**src/rtl/spad_arbiter.sv**
```systemverilog
// spad_arbiter: shares the single scratchpad port between the systolic array (M0)
// and the DMA/loader (M1). Read-address and write channels are arbitrated
// independently with round-robin priority. Outstanding reads are tracked in an
// in-order ID FIFO so that each returning R beat is steered back to the master
// that issued it.
module spad_arbiter #(
    parameter int ADDR_W    = 32,
    parameter int RDATA_W   = 256,
    parameter int WDATA_W   = 256,
    parameter int MAX_OUTST = 4
) (
    input  logic                         clk,
    input  logic                         rst_n,

    input  logic                         m0_ar_valid_i,
    output logic                         m0_ar_ready_o,
    input  logic [ADDR_W-1:0]            m0_ar_addr_i,
    output logic                         m0_r_valid_o,
    input  logic                         m0_r_ready_i,
    output logic [RDATA_W-1:0]           m0_r_data_o,
    input  logic                         m0_aw_valid_i,
    output logic                         m0_aw_ready_o,
    input  logic [ADDR_W-1:0]            m0_aw_addr_i,
    input  logic [WDATA_W-1:0]           m0_aw_data_i,

    input  logic                         m1_ar_valid_i,
    output logic                         m1_ar_ready_o,
    input  logic [ADDR_W-1:0]            m1_ar_addr_i,
    output logic                         m1_r_valid_o,
    input  logic                         m1_r_ready_i,
    output logic [RDATA_W-1:0]           m1_r_data_o,
    input  logic                         m1_aw_valid_i,
    output logic                         m1_aw_ready_o,
    input  logic [ADDR_W-1:0]            m1_aw_addr_i,
    input  logic [WDATA_W-1:0]           m1_aw_data_i,

    output logic                         s_ar_valid_o,
    input  logic                         s_ar_ready_i,
    output logic [ADDR_W-1:0]            s_ar_addr_o,
    input  logic                         s_r_valid_i,
    output logic                         s_r_ready_o,
    input  logic [RDATA_W-1:0]           s_r_data_i,
    output logic                         s_aw_valid_o,
    input  logic                         s_aw_ready_i,
    output logic [ADDR_W-1:0]            s_aw_addr_o,
    output logic [WDATA_W-1:0]           s_aw_data_o,

    output logic [$clog2(MAX_OUTST):0]   outst_cnt_o,
    output logic                         err_o
);

    localparam int PTR_W = $clog2(MAX_OUTST);
    localparam int CNT_W = PTR_W + 1;

    // Round-robin pointers (value = favoured master) and grant-lock state.
    logic                 rr_ar_q, rr_ar_d;
    logic                 ar_lock_q, ar_lock_d;
    logic                 ar_lock_id_q, ar_lock_id_d;
    logic                 rr_aw_q, rr_aw_d;
    logic                 aw_lock_q, aw_lock_d;
    logic                 aw_lock_id_q, aw_lock_id_d;

    // In-order ID FIFO of outstanding reads (one bit per entry: owning master).
    logic [MAX_OUTST-1:0] id_mem_q, id_mem_d;
    logic [PTR_W-1:0]     wr_ptr_q, wr_ptr_d;
    logic [PTR_W-1:0]     rd_ptr_q, rd_ptr_d;
    logic [CNT_W-1:0]     cnt_q, cnt_d;
    logic                 err_q, err_d;

    logic                 ar_grant;
    logic                 aw_grant;
    logic                 fifo_full;
    logic                 fifo_empty;
    logic                 head_id;
    logic                 ar_xfer;
    logic                 aw_xfer;
    logic                 r_xfer;

    // Grant selection: a locked grant wins, otherwise the favoured requester, otherwise the other one.
    always_comb begin
        if (ar_lock_q) begin
            ar_grant = ar_lock_id_q;
        end else if (rr_ar_q ? m1_ar_valid_i : m0_ar_valid_i) begin
            ar_grant = rr_ar_q;
        end else begin
            ar_grant = ~rr_ar_q;
        end

        if (aw_lock_q) begin
            aw_grant = aw_lock_id_q;
        end else if (rr_aw_q ? m1_aw_valid_i : m0_aw_valid_i) begin
            aw_grant = rr_aw_q;
        end else begin
            aw_grant = ~rr_aw_q;
        end
    end

    assign fifo_full  = (cnt_q == CNT_W'(MAX_OUTST));
    assign fifo_empty = (cnt_q == '0);
    assign head_id    = id_mem_q[rd_ptr_q];

    // AR channel: a full FIFO blocks new reads even if a pop happens this cycle.
    assign s_ar_valid_o  = (m0_ar_valid_i || m1_ar_valid_i) && !fifo_full;
    assign s_ar_addr_o   = ar_grant ? m1_ar_addr_i : m0_ar_addr_i;
    assign m0_ar_ready_o = s_ar_ready_i && !fifo_full && !ar_grant;
    assign m1_ar_ready_o = s_ar_ready_i && !fifo_full && ar_grant;
    assign ar_xfer       = s_ar_valid_o && s_ar_ready_i;

    // R channel: beats are steered to the FIFO head; beats with no owner are never accepted.
    assign m0_r_valid_o  = s_r_valid_i && !fifo_empty && !head_id;
    assign m1_r_valid_o  = s_r_valid_i && !fifo_empty && head_id;
    assign s_r_ready_o   = !fifo_empty && (head_id ? m1_r_ready_i : m0_r_ready_i);
    assign m0_r_data_o   = s_r_data_i;
    assign m1_r_data_o   = s_r_data_i;
    assign r_xfer        = s_r_valid_i && s_r_ready_o;

    // AW channel: writes carry no response, so no tracking beyond the grant.
    assign s_aw_valid_o  = m0_aw_valid_i || m1_aw_valid_i;
    assign s_aw_addr_o   = aw_grant ? m1_aw_addr_i : m0_aw_addr_i;
    assign s_aw_data_o   = aw_grant ? m1_aw_data_i : m0_aw_data_i;
    assign m0_aw_ready_o = s_aw_ready_i && !aw_grant;
    assign m1_aw_ready_o = s_aw_ready_i && aw_grant;
    assign aw_xfer       = s_aw_valid_o && s_aw_ready_i;

    assign outst_cnt_o   = cnt_q;
    assign err_o         = err_q;

    // Next-state: FIFO push/pop, round-robin update, grant locking while the slave stalls, sticky error.
    always_comb begin
        id_mem_d     = id_mem_q;
        wr_ptr_d     = wr_ptr_q;
        rd_ptr_d     = rd_ptr_q;
        cnt_d        = cnt_q;
        rr_ar_d      = rr_ar_q;
        ar_lock_d    = ar_lock_q;
        ar_lock_id_d = ar_lock_id_q;
        rr_aw_d      = rr_aw_q;
        aw_lock_d    = aw_lock_q;
        aw_lock_id_d = aw_lock_id_q;
        err_d        = err_q || (s_r_valid_i && fifo_empty);

        if (ar_xfer) begin
            id_mem_d[wr_ptr_q] = ar_grant;
            wr_ptr_d           = wr_ptr_q + 1'b1;
            rr_ar_d            = ~ar_grant;
            ar_lock_d          = 1'b0;
        end else if (s_ar_valid_o) begin
            ar_lock_d          = 1'b1;
            ar_lock_id_d       = ar_grant;
        end

        if (r_xfer) begin
            rd_ptr_d = rd_ptr_q + 1'b1;
        end

        case ({ar_xfer, r_xfer})
            2'b10:   cnt_d = cnt_q + 1'b1;
            2'b01:   cnt_d = cnt_q - 1'b1;
            default: cnt_d = cnt_q;
        endcase

        if (aw_xfer) begin
            rr_aw_d      = ~aw_grant;
            aw_lock_d    = 1'b0;
        end else if (s_aw_valid_o) begin
            aw_lock_d    = 1'b1;
            aw_lock_id_d = aw_grant;
        end
    end

    // State registers; reset empties the FIFO, drops locks and favours M0 on both channels.
    always_ff @(posedge clk or negedge rst_n) begin
        if (!rst_n) begin
            id_mem_q     <= '0;
            wr_ptr_q     <= '0;
            rd_ptr_q     <= '0;
            cnt_q        <= '0;
            rr_ar_q      <= 1'b0;
            ar_lock_q    <= 1'b0;
            ar_lock_id_q <= 1'b0;
            rr_aw_q      <= 1'b0;
            aw_lock_q    <= 1'b0;
            aw_lock_id_q <= 1'b0;
            err_q        <= 1'b0;
        end else begin
            id_mem_q     <= id_mem_d;
            wr_ptr_q     <= wr_ptr_d;
            rd_ptr_q     <= rd_ptr_d;
            cnt_q        <= cnt_d;
            rr_ar_q      <= rr_ar_d;
            ar_lock_q    <= ar_lock_d;
            ar_lock_id_q <= ar_lock_id_d;
            rr_aw_q      <= rr_aw_d;
            aw_lock_q    <= aw_lock_d;
            aw_lock_id_q <= aw_lock_id_d;
            err_q        <= err_d;
        end
    end

endmodule
```
**config.mk**
```make
export PLATFORM = ihp-sg13g2
export DESIGN_NAME = spad_arbiter
export DESIGN_NICKNAME = d
export VERILOG_FILES = /design/src/rtl/spad_arbiter.sv
export SDC_FILE = /design/constraint.sdc
export NUM_CORES = 1
export LEC_CHECK = 0
export BUFFER_PORTS_ARGS = -buffer_cell sg13g2_buf_2
export CORE_AREA = 18 18 579 582
export CTS_CLUSTER_DIAMETER = 50
export CTS_CLUSTER_SIZE = 6
export DETAILED_ROUTE_END_ITERATION = 8
export DIE_AREA = 0 0 597 600
export GPL_ROUTABILITY_DRIVEN = 0
export PLACE_DENSITY = 0.32
export SLEW_MARGIN = 20
export SYNTH_ARGS = -nofsm -noshare
export SYNTH_HDL_FRONTEND = slang
export SYNTH_SLANG_ARGS = --single-unit
```
**constraint.sdc**
```tcl
create_clock -name clk -period 1.14 [get_ports clk]
set_clock_uncertainty 0.1 [all_clocks]
set_input_delay 0.114 -clock clk [delete_from_list [all_inputs] [get_ports clk]]
set_output_delay 0.114 -clock clk [all_outputs]
set_load 0.005 [all_outputs]
```
; ---- Word level (Yosys, flattened, before mapping)
; Cells that the tools add are included.
[word_totals]
reg_bits = 18
inputBits = 907
output_inout_bits = 845
[classes]
addsub = 4
order_cmp = 3
n_eq_ne = 3
n_mux = 20
n_bitwise = 6
n_reduce_logical = 29
[op_table]
columns = cell, count
row1 = 2-to-1 mux 256 bit, 1
row2 = 2-to-1 mux 32 bit, 2
row3 = logical AND 1 bit, 15
row4 = 2-to-1 mux 1 bit, 13
row5 = less-than comparator 2 x 3 -> 1 bit (second input constant), 2
row6 = inverter 1 bit, 6
row7 = case mux 3 bit (2 select lines), 1
row8 = nonzero test 2 bit, 3
row9 = logical NOT 1 bit, 5
row10 = adder 2 x 1 -> 2 bit (second input constant), 2
row11 = bitwise mux 4 bit, 1
row12 = AND reduction 2 bit, 2
row13 = adder 3 x 1 -> 3 bit (second input constant), 1
row14 = equality test 3 bit (second input constant), 1
row15 = logical NOT 3 bit, 1
row16 = logical OR 1 bit, 3
row17 = subtractor 3 x 1 -> 3 bit (second input constant), 1
row18 = binary-select mux 1 bit (select 2 bit), 1
row19 = demux 1 bit (select 2 bit), 1
row20 = equality test 2 x 1 -> 1 bit (second input constant), 1
row21 = equality test 2 bit (second input constant), 1
row22 = greater-or-equal comparator 2 x 1 -> 1 bit (second input constant), 1

; ---- Logic depth before layout (Yosys ltp)
; Gate-level depths: netlist (run 1).
[logic_depth]
word_depth = 7
ltp_mapped = 7
depth_no_buf = 5

; ---- Worst setup path after synthesis (run 1)
; OpenSTA, ideal clock, no wires.
[synth_path]
path_kind = flip-flop to flip-flop
startpoint = reg rd_ptr_q[0]
endpoint = reg cnt_q[1] (netlist: outst_cnt_o[1])
setup_ns = 0.127
t_arrival_ns = 0.901
required_time_ns = 0.913
path_slack_ns = 0.012
stages_incl_launch_ff = 6
synth_period_minus_slack_ns = 1.128
path_cell_list = dfrbpq_1 -> mux4_1 -> mux2_2 -> nand2b_2 -> a22oi_1 -> xnor2_1
[synth_via]
elab_chain_cells = 7
word_cells_on_any_way = 9
classes_between = eq/ne (2) / mux (4) / reduce/logical (3)
[synth_rtl]
columns = item, line_no
row1 = from (decl), 66  ; logic [PTR_W-1:0] rd_ptr_q, rd_ptr_d;
row2 = from (signal assigned), 188  ; rd_ptr_q <= rd_ptr_d;
row3 = binary-select mux 1 bit (select 2 bit) *, 100  ; assign head_id = id_mem_q[rd_ptr_q];
row4 = 2-to-1 mux 1 bit (implied by the code) *, 100
row5 = 2-to-1 mux 1 bit *, 112  ; assign s_r_ready_o = !fifo_empty && (head_id ? m1_r_ready_i : m0_r_ready_i);
row6 = logical AND 1 bit *, 112
row7 = logical AND 1 bit *, 115  ; assign r_xfer = s_r_valid_i && s_r_ready_o;
row8 = equality test 2 x 1 -> 1 bit / equality test 2 bit (equally long branches), 156  ; case ({ar_xfer, r_xfer})
row9 = case mux 3 bit (2 select lines) / nonzero test 2 bit (equally long branches), -
row10 = to (signal assigned), 189  ; cnt_q <= cnt_d;
row11 = to (decl), 67  ; logic [CNT_W-1:0] cnt_q, cnt_d;
; Every way passes the cells marked *; elsewhere a longest branch is shown, timed or not. The select of a mux whose other input is x is not followed.
; A chain may end at the register's enable or synchronous reset.

; ---- Worst setup path in the final report (run 1)
[layout_path]
startpoint = reg rr_aw_q
endpoint = out s_aw_data_o[226]
[layout_via]
elab_chain_cells = 4
word_cells_on_any_way = 5
classes_between = mux (4) / bitwise (1)
[layout_rtl]
columns = item, line_no
row1 = from (decl), 59  ; logic rr_aw_q, rr_aw_d;
row2 = from (signal assigned), 193  ; rr_aw_q <= rr_aw_d;
row3 = 2-to-1 mux 1 bit / inverter 1 bit (equally long branches), "91, 94"
row4 = 2-to-1 mux 1 bit *, 91  ; end else if (rr_aw_q ? m1_aw_valid_i : m0_aw_valid_i) begin
row5 = 2-to-1 mux 1 bit *, 89  ; if (aw_lock_q) begin
row6 = 2-to-1 mux 256 bit *, 120  ; assign s_aw_data_o = aw_grant ? m1_aw_data_i : m0_aw_data_i;
row7 = to (decl), 46  ; output logic [WDATA_W-1:0] s_aw_data_o,
; Every way passes the cells marked *; elsewhere a longest branch is shown, timed or not.

==> results of run 1 <==
## layer usage
layer	routed length, um	GRT usage, %
Metal5	9670	0.876
Metal4	6340	0.592
Metal2	94600	14.5
Metal3	136000	17.2
## placed cells by master (no fill, tap or decap), drive strengths merged
cell type and n:
inv 10, and3 1, nor3 3, o21ai 9, nand2 11, xor2 2, antennanp 26, and2 3
dfrbpq 18, a21o 2, nand2b 3, nand3 1, nor2b 2, mux4 1, nor2 11, a21oi 4
buf 1107, mux2 326, a22oi 1, xnor2 5, nand3b 1, a221oi 1
## flip-flops by register name, indices dropped and copies added, names as in the netlist, 2 cells and up
name	cells
id_mem_q	4
outst_cnt_o	3
rd_ptr_q	2
wr_ptr_q	2
## power by group through the flow
stage / clock (mW) / sequential [mW] / combinational, mW
2_1_floorplan: 0 / 1.30 / 4.05
3_3_place_gp: 0 / 1.31 / 7.98
3_5_place_dp: 0 / 1.31 / 7.97
4_1_cts: 0.913 / 1.31 / 9.03
5_1_grt: 0.936 / 1.33 / 9.85
6_report: 0.927 / 1.31 / 9.25
## Yosys cell counts, drive strengths merged
cell    count
buf       551
mux2      326
dfrbpq     18
nand2      11
nor2       11
o21ai       9
inv         8
xnor2       5
a21oi       4
and2        3
nand2b      3
nor3        3
a21o        2
nor2b       2
xor2        2
a221oi      1
a22oi       1
and3        1
mux4        1
nand3       1
nand3b      1
## worst reg2reg max path, delay by kind of cell, from the launching register on
family          cells  stage delay, ns
buf+inv             6            0.54
mux                 2            0.23
flops               1            0.18
compound gates      1            0.09
## cell families (layout without fill, tap and decap cells)
family	Yosys count	after routing	share of synthesized area (%)
DFF	18	18	7.35
buffers and inverters	559	1117	38.2
xor gates and xnor gates	7	7	0.846
and+or+nand+nor	36	36	2.57
other	0	26	0
AOI/OAI and AO/OA	17	17	1.41
muxes	327	327	49.6
## timing repair
action	CTS	global route
setup buffers	16	8
pin swaps	1	1
gates resized for setup	160	53
hold buffers	0	0
endpoints found under the setup margin	332	336
## worst min-delay path by stage
stage / end / depth (start not counted) / slack [ns]
floorplan: ar_lock_id_q$_DFFE_PN0P_ / 0 / 0.11
global placement: m0_r_data_o[99] / 0 / 0.13
detailed placement: m0_r_data_o[99] / 0 / 0.13
CTS: outst_cnt_o[2]$_DFFE_PN0P_ / 3 / 0.10
global route: rd_ptr_q[0]$_DFFE_PN0P_ / 1 / 0.13
finish: err_o$_DFF_PN0_ / 2 / 0.1
## layout make-up
| type | count | area (um2) | area share [%] |
|---|---|---|---|
| timing repair buffer | 1102 | 12300 | 60.9 |
| clock buffer | 5 | 227 | 1.13 |
| antenna | 26 | 142 | 0.703 |
| clock inverter | 2 | 10.9 | 0.0540 |
| multi-input combinational | 387 | 6570 | 32.6 |
| sequential | 18 | 884 | 4.39 |
| inverter | 8 | 43.5 | 0.216 |
## stage by stage
stage	cells	utilization, %	setup WS [ns]	setup TNS [ns]
6_report	1548	6.42	-0.455	-111.72
3_5_place_dp	1492	5.64	-0.828	-159.44
3_3_place_gp	1491	5.64	-0.634	-153.62
5_1_grt	1538	6.40	-0.566	-151.13
4_1_cts	1515	6.20	-0.509	-136.02
2_1_floorplan	964	-	0.0124	0
==> flow_summary.json, run 1 <==
{
  "io_buffers": 983,
  "crit_family": "buffers and inverters",
  "hpwl_um": 238000,
  "grt_pass1_wl_um": 269000,
  "p_per_area_mw_per_mm2": 570,
  "numCtsBuffers": 5,
  "cp-end-kind": "primary output",
  "worst_pin_slew_ns": 0.160,
  "tapCellCount": 0,
  "worst-path-max-fanout": 8,
  "fin_ws_ns": -0.455,
  "critPathLaunchType": "flip-flop",
  "p_int_mw": 7.37,
  "grt_max_degree": 9,
  "maxSlewViolCount": 0,
  "p_leak_nw": 18400,
  "setup_viol": 329,
  "numClockSinks": 18,
  "r2r-end": "aw_lock_id_q$_DFFE_PN0P_",
  "cts_tree": "done",
  "finalHoldViolCount": 0,
  "seq_area_frac_synth_pct": 7.35,
  "worst-path-buf-inv": 7,
  "crit_path_frequent_cell": "buf_16",
  "fp.dieArea_mm2": 0.358,
  "drive_gt1_share_pct": 72.1,
  "routedWlPerCell_um": 159,
  "fin_area_mm2": 0.0201,
  "rsz0062_at_grt": "yes",
  "relSlewSlack_pct": 93.6,
  "r2r_cells": 9,
  "cts_buffer_depth": 2,
  "cts_root_buf": "buf_16",
  "wl_um": 247000,
  "r2r_slack_ns": -0.12,
  "overflow": 0,
  "start_util_pct": 3.83,
  "grt_use_total_pct": 8.39,
  "design.core.area_mm2": 0.314,
  "swShare_pct": 35.7,
  "grt_pass1_vias": 10200,
  "vias_per_cell": 6.38,
  "post-route-period-util_pct": 140,
  "h-tree-depth": 2,
  "die_y_um": 600,
  "path_clk_slew_ns": 0.02,
  "crit_cells": 10,
  "synth.top_cell.area_share_pct": 49.1,
  "period_minus_slack_ns": 1.60,
  "synth_area_leaders": "mux2_1 (49%), buf_1 (31%), dfrbpq_1 (7.3%), buf_8 (6.3%), o21ai_1 (0.68%)",
  "switchingPower_mw": 4.10,
  "p_total_mw": 11.5,
  "synth_area_per_cell_um2": 12.5,
  "power_frac_comb_pct": 80.5,
  "path_cells": "mux2_1 -> o21ai_1 -> buf_4 -> buf_8 -> buf_16 -> buf_16 -> buf_16 -> buf_16 -> mux2_1 -> buf_2",
  "failed_checks": "setup timing",
  "crit_arrival_ns": 1.38,
  "die_x_um": 597,
  "hp-start": "s_r_valid_i",
  "outcome": "finished with violations",
  "ys_ff_latch": 18,
  "ir_drop_uv": 4800,
  "drt-pass1-iter-count": 4,
  "ys_warn_count": 1,
  "yosysTopAreaCell": "mux2_1",
  "fillers": 24200,
  "endpoint": "s_aw_data_o[226]",
  "max_freq_mhz": 627,
  "critical_path.startpoint": "rr_aw_q$_DFFE_PN0P_",
  "post_dp_cell_area_mm2": 0.0177,
  "antenna_left": 0,
  "route.vias.total": 9874,
  "synthCells": 964,
  "fin_nets": 2429,
  "setup.worst_path.class": "reg2out",
  "reg2reg_from": "rr_aw_q$_DFFE_PN0P_",
  "p_clk_share_pct": 8.1,
  "hold_ws_ns": 0.0975,
  "crit_required_ns": 0.93,
  "seqPwrFrac_pct": 11.4,
  "std_cell_rows": 148,
  "slowest_delay_ns": 0.18,
  "syn_area_mm2": 0.0120,
  "drt_iter0_markers": 698,
  "drc": 0,
  "hold_path.class": "in2reg",
  "cp_slowest_cell": "dfrbpq_2",
  "clock_latency_ns": 0.13,
  "ios": 1752,
  "synth_nets": 1871,
  "drv_fanout": 0,
  "syn_to_final_growth_pct": 67.8,
  "antenna_found_initial": 148,
  "synth.distinct_cells": 27,
  "max_cap_violations": 0
}
Note: power is estimated with default switching activity, not from simulation.
==> run 2, diff against run 1 <==
Settings changed: ABC_AREA set to 1, CORE_AREA 18 18 579 582 to 18 18 581 584, DIE_AREA 0 0 597 600 to 0 0 599 602, GPL_ROUTABILITY_DRIVEN 0 to not set.
==> run 2 against run 1 <==
Compared with the run above: the flow now stops in 5_2_route; global-route usage is 0.69 points higher; area after synthesis is 3.2% lower; synthesized cell count is 2.8% higher.
==> flow_summary.json, run 2 <==
{
  "outcome": "did not finish",
  "stop_stage": "5_2_route",
  "tool.error": "[ERROR DRT-0255] Maze Route cannot find path of net s_r_data_i[71] in worker of routeBox ( 302400 554400 ) ( 352800 602000 ).",
  "synth_area_per_cell_um2": 11.7,
  "synthCells": 991,
  "synth.top_cell.area_share_pct": 50.0,
  "synth.distinct_cells": 21,
  "syn_area_mm2": 0.0116,
  "die_y_um": 602,
  "yosysTopAreaCell": "mux2_1",
  "synth_area_leaders": "mux2_1 (50%), buf_1 (32%), dfrbpq_1 (7.6%), buf_2 (2.9%), nand2_1 (1.9%)",
  "numClockSinks": 18,
  "worst_endpoint": "s_aw_data_o[11]",
  "endpoint_type": "output port",
  "ctsHoldBuffers": 0,
  "start_util_pct": 3.67,
  "synth_flop_cell": "dfrbpq_1",
  "h-tree-depth": 2,
  "post_dp_cell_area_mm2": 0.0181,
  "synthTopCellsByCount": "buf_1 (513), mux2_1 (320), buf_2 (37)",
  "std_cell_rows": 149,
  "ios": 1752,
  "hpwl_um": 256000,
  "cts_root_buf": "buf_16",
  "seq_area_frac_synth_pct": 7.59,
  "numCtsBuffers": 5,
  "ys_ff_latch": 18,
  "place.gp.congestion": 0.673,
  "synth_nets": 1898,
  "die_x_um": 599,
  "grt_max_degree": 9,
  "cts_buffer_depth": 2,
  "grt_use_total_pct": 9.07,
  "yosysMostFrequentCell": "buf_1",
  "grt_pass1_wl_um": 291000,
  "overflow": 0,
  "ys_warn_count": 1,
  "grt_pass1_vias": 10400,
  "antenna_found_initial": 178,
  "io_buffers": 983
}
## run 2: cell families after synthesis
logic type,Yosys count,share of synthesized area (%)
AND/OR/NAND/NOR,65,4.61
AO/OA/AOI/OAI,15,1.22
flip-flops,18,7.59
multiplexers,320,50.0
XOR/XNOR,6,0.750
buffers and inverters,567,35.8
## run 2: timing repair
| action | CTS | global route |
|---|---|---|
| endpoints found under the hold margin | 0 | 0 |
| setup endpoints to repair | 329 | 330 |
| resized for setup | 276 | 42 |
| pin swaps | 5 | 4 |
| setup buffers | 21 | 5 |
## run 2: routing by layer
layer / track usage (%)
Metal2: 15.4
Metal4: 0.473
Metal5: 0.678
Metal3: 19.2
## run 2: per-stage QoR
stage	cells	hold slack [ns]	setup slack [ns]	TNS (ns)
after floorplan	991	0.111	0.0404	0
after global placement	1530	0.128	-0.461	-99.19
after detailed placement	1533	0.128	-0.716	-105.09
after CTS	1559	0.102	-0.448	-107.84
after global routing	1588	0.112	-0.483	-120.51
==> run 3, diff against run 2 <==
Settings changed: CORE_AREA 18 18 581 584 to 18 18 580 583, CTS_CLUSTER_DIAMETER 50 to not set, CTS_CLUSTER_SIZE 6 to not set, DIE_AREA 0 0 599 602 to 0 0 598 601, PLACE_DENSITY 0.32 to not set, PLACE_DENSITY_LB_ADDON set to 0.15.
Clock period 1.14 ns to 1.5 ns, I/O delays scaled along.
==> run 3 against run 2 <==
Compared with the run above: the flow now finishes, with violations (setup timing); global-route usage fell by 1.6 points; area after synthesis did not move; synthesized cell count did not move.
==> flow_summary.json, run 3 <==
{
  "outcome": "finished with violations",
  "failed_checks": "setup timing",
  "worst_pin_slew_ns": 0.275,
  "yosysMostFrequentCell": "buf_1",
  "seq_area_frac_synth_pct": 7.59,
  "finalHoldViolCount": 0,
  "hold_path.class": "in2reg",
  "drv_fanout": 0,
  "fin_area_mm2": 0.0210,
  "grt_max_degree": 9,
  "numClockSinks": 18,
  "reg2reg_from": "rd_ptr_q[0]$_DFFE_PN0P_",
  "synth_area_per_cell_um2": 11.7,
  "tapCellCount": 0,
  "hold_ws_ns": 0.115,
  "ys_warn_count": 1,
  "crit_arrival_ns": 1.26,
  "ir_drop_uv": 5920,
  "rsz0062_at_grt": "yes",
  "drc": 0,
  "h-tree-depth": 2,
  "cp-end-kind": "primary output",
  "die_x_um": 598,
  "io_buffers": 983,
  "ios": 1752,
  "yosysTopAreaCell": "mux2_1",
  "synthCells": 991,
  "p_per_area_mw_per_mm2": 451,
  "vias_per_cell": 6.07,
  "setup.worst_path.class": "reg2out",
  "grt_use_total_pct": 7.45,
  "layout_commonest_cell": "buf_2",
  "relSlewSlack_pct": 89.0,
  "synth.top_cell.area_share_pct": 50.0,
  "post-route-util_pct": 6.63,
  "crit_path_frequent_cell": "buf_8",
  "cts_buffer_depth": 2,
  "crit_required_ns": 1.25,
  "synth_flop_cell": "dfrbpq_1",
  "period_minus_slack_ns": 1.51,
  "wl_um": 217000,
  "start_util_pct": 3.67,
  "grt_pass1_vias": 10400,
  "slowest_delay_ns": 0.18,
  "largest_reg_flops": 4,
  "route.vias.total": 9364,
  "critical_path.startpoint": "rr_aw_q$_DFFE_PN0P_",
  "fin_ws_ns": -0.00661,
  "max_freq_mhz": 664,
  "worst-path-buf-inv": 5,
  "synthTopCellsByCount": "buf_1 (513), mux2_1 (320), buf_2 (37)",
  "drt_iter0_markers": 484,
  "mostFrequentLayoutCells": "buf_2 (875), mux2_1 (280), buf_8 (71)",
  "cts_tree": "done",
  "numCtsBuffers": 5,
  "grt_pass1_wl_um": 243000,
  "hpwl_um": 208000,
  "fin_nets": 2438,
  "drive_gt1_share_pct": 73.4,
  "routedWlPerCell_um": 141,
  "path_clk_slew_ns": 0.02,
  "ys_ff_latch": 18,
  "design.core.area_mm2": 0.316,
  "worst-path-max-fanout": 8,
  "hp-start": "s_r_valid_i",
  "antenna_left": 0,
  "post_dp_cell_area_mm2": 0.0180,
  "syn_area_mm2": 0.0116,
  "die_y_um": 601,
  "tns_ns": -0.00661,
  "post-route-period-util_pct": 100,
  "place.gp.congestion": 0.652,
  "setup_viol": 1,
  "synth_area_leaders": "mux2_1 (50%), buf_1 (32%), dfrbpq_1 (7.6%), buf_2 (2.9%), nand2_1 (1.9%)",
  "clock_latency_ns": 0.14,
  "crit_family": "buffers and inverters",
  "max_cap_violations": 0,
  "overflow": 0,
  "path_cells": "nand2b_1 -> nand3_1 -> nand2_2 -> buf_8 -> buf_8 -> buf_16 -> buf_8 -> mux2_1 -> buf_4",
  "synth_nets": 1898,
  "drt-pass1-iter-count": 6,
  "antenna_found_initial": 111,
  "critPathLaunchType": "flip-flop",
  "ctsHoldBuffers": 0,
  "fp.dieArea_mm2": 0.359,
  "cts_root_buf": "buf_16",
  "dp.cells": 1508,
  "syn_to_final_growth_pct": 80.6,
  "regMostFlops": "id_mem_q",
  "maxSlewViolCount": 0,
  "p_leak_nw": 18600,
  "stdcell_count": 1543,
  "synth.distinct_cells": 21,
  "cp_slowest_cell": "dfrbpq_2",
  "std_cell_rows": 149,
  "r2r_slack_ns": 0.14
}
-- run 3: what timing repair did --
action                                 in CTS  in global routing
setup endpoints to repair                 265                282
endpoints found under the hold margin       0                  0
setup buffers                              11                  5
resized for setup                         247                 58
-- run 3: cells by family after synthesis --
group	after synthesis	share of synthesized area, %
buf+inv	567	35.8
xor+xnor	6	0.750
simple gates	65	4.61
compound gates	15	1.22
mux	320	50.0
flops	18	7.59
-- run 3: cell type report --
cell class / instances / area, um2
clock inverter: 2 / 10.9
inverter: 17 / 107
clock buffer: 5 / 227
sequential: 18 / 884
fill: 24400 / 295000
timing repair buffer: 1083 / 13000
antenna: 12 / 65.3
multi-input combinational: 406 / 6650
-- run 3: path summary, 6_finish.rpt --
check | to | depth (start not counted)
worst max-delay path | s_aw_data_o[215] | 9
max in group asynchronous | rr_aw_q$_DFFE_PN0P_ | 2
worst min-delay path | err_o$_DFF_PN0_ | 3
worst min register to register | err_o$_DFF_PN0_ | 1
min in group asynchronous | outst_cnt_o[0]$_DFFE_PN0P_ | 1
worst max register to register | outst_cnt_o[2]$_DFFE_PN0P_ | 8
-- run 3: metal layers --
layer / global-route usage [%] / part of all wire (%) / routed length, um / up-vias
Metal5: 0.628 / 3.1 / 6790 / -
Metal4: 0.306 / 1.3 / 2750 / 272
Metal3: 16.4 / 59 / 129000 / 449
Metal2: 11.8 / 36 / 78900 / 4760
Metal1: - / - / - / 3883
-- run 3: report_power, final --
part | switching (mW) | internal [mW] | total [mW]
logic | 3.24 | 4.45 | 7.69
registers | 0.113 | 0.938 | 1.05
clock network | 0.199 | 0.489 | 0.707
total | 3.55 | 5.88 | 9.45
-- run 3: metrics by stage --
stage,worst slack [ns],power (mW)
final,-0.00661,9.45
after CTS,-0.0678,9.53
after floorplan,0.394,3.82
after global routing,-0.117,10.2
after detailed placement,-0.162,7.67
after global placement,-0.256,7.72
-- run 3: tightest hold or removal path, delay by kind of cell --
kind          cells  cell delay, ns
buf+inv           1            0.07
simple gates      2            0.10
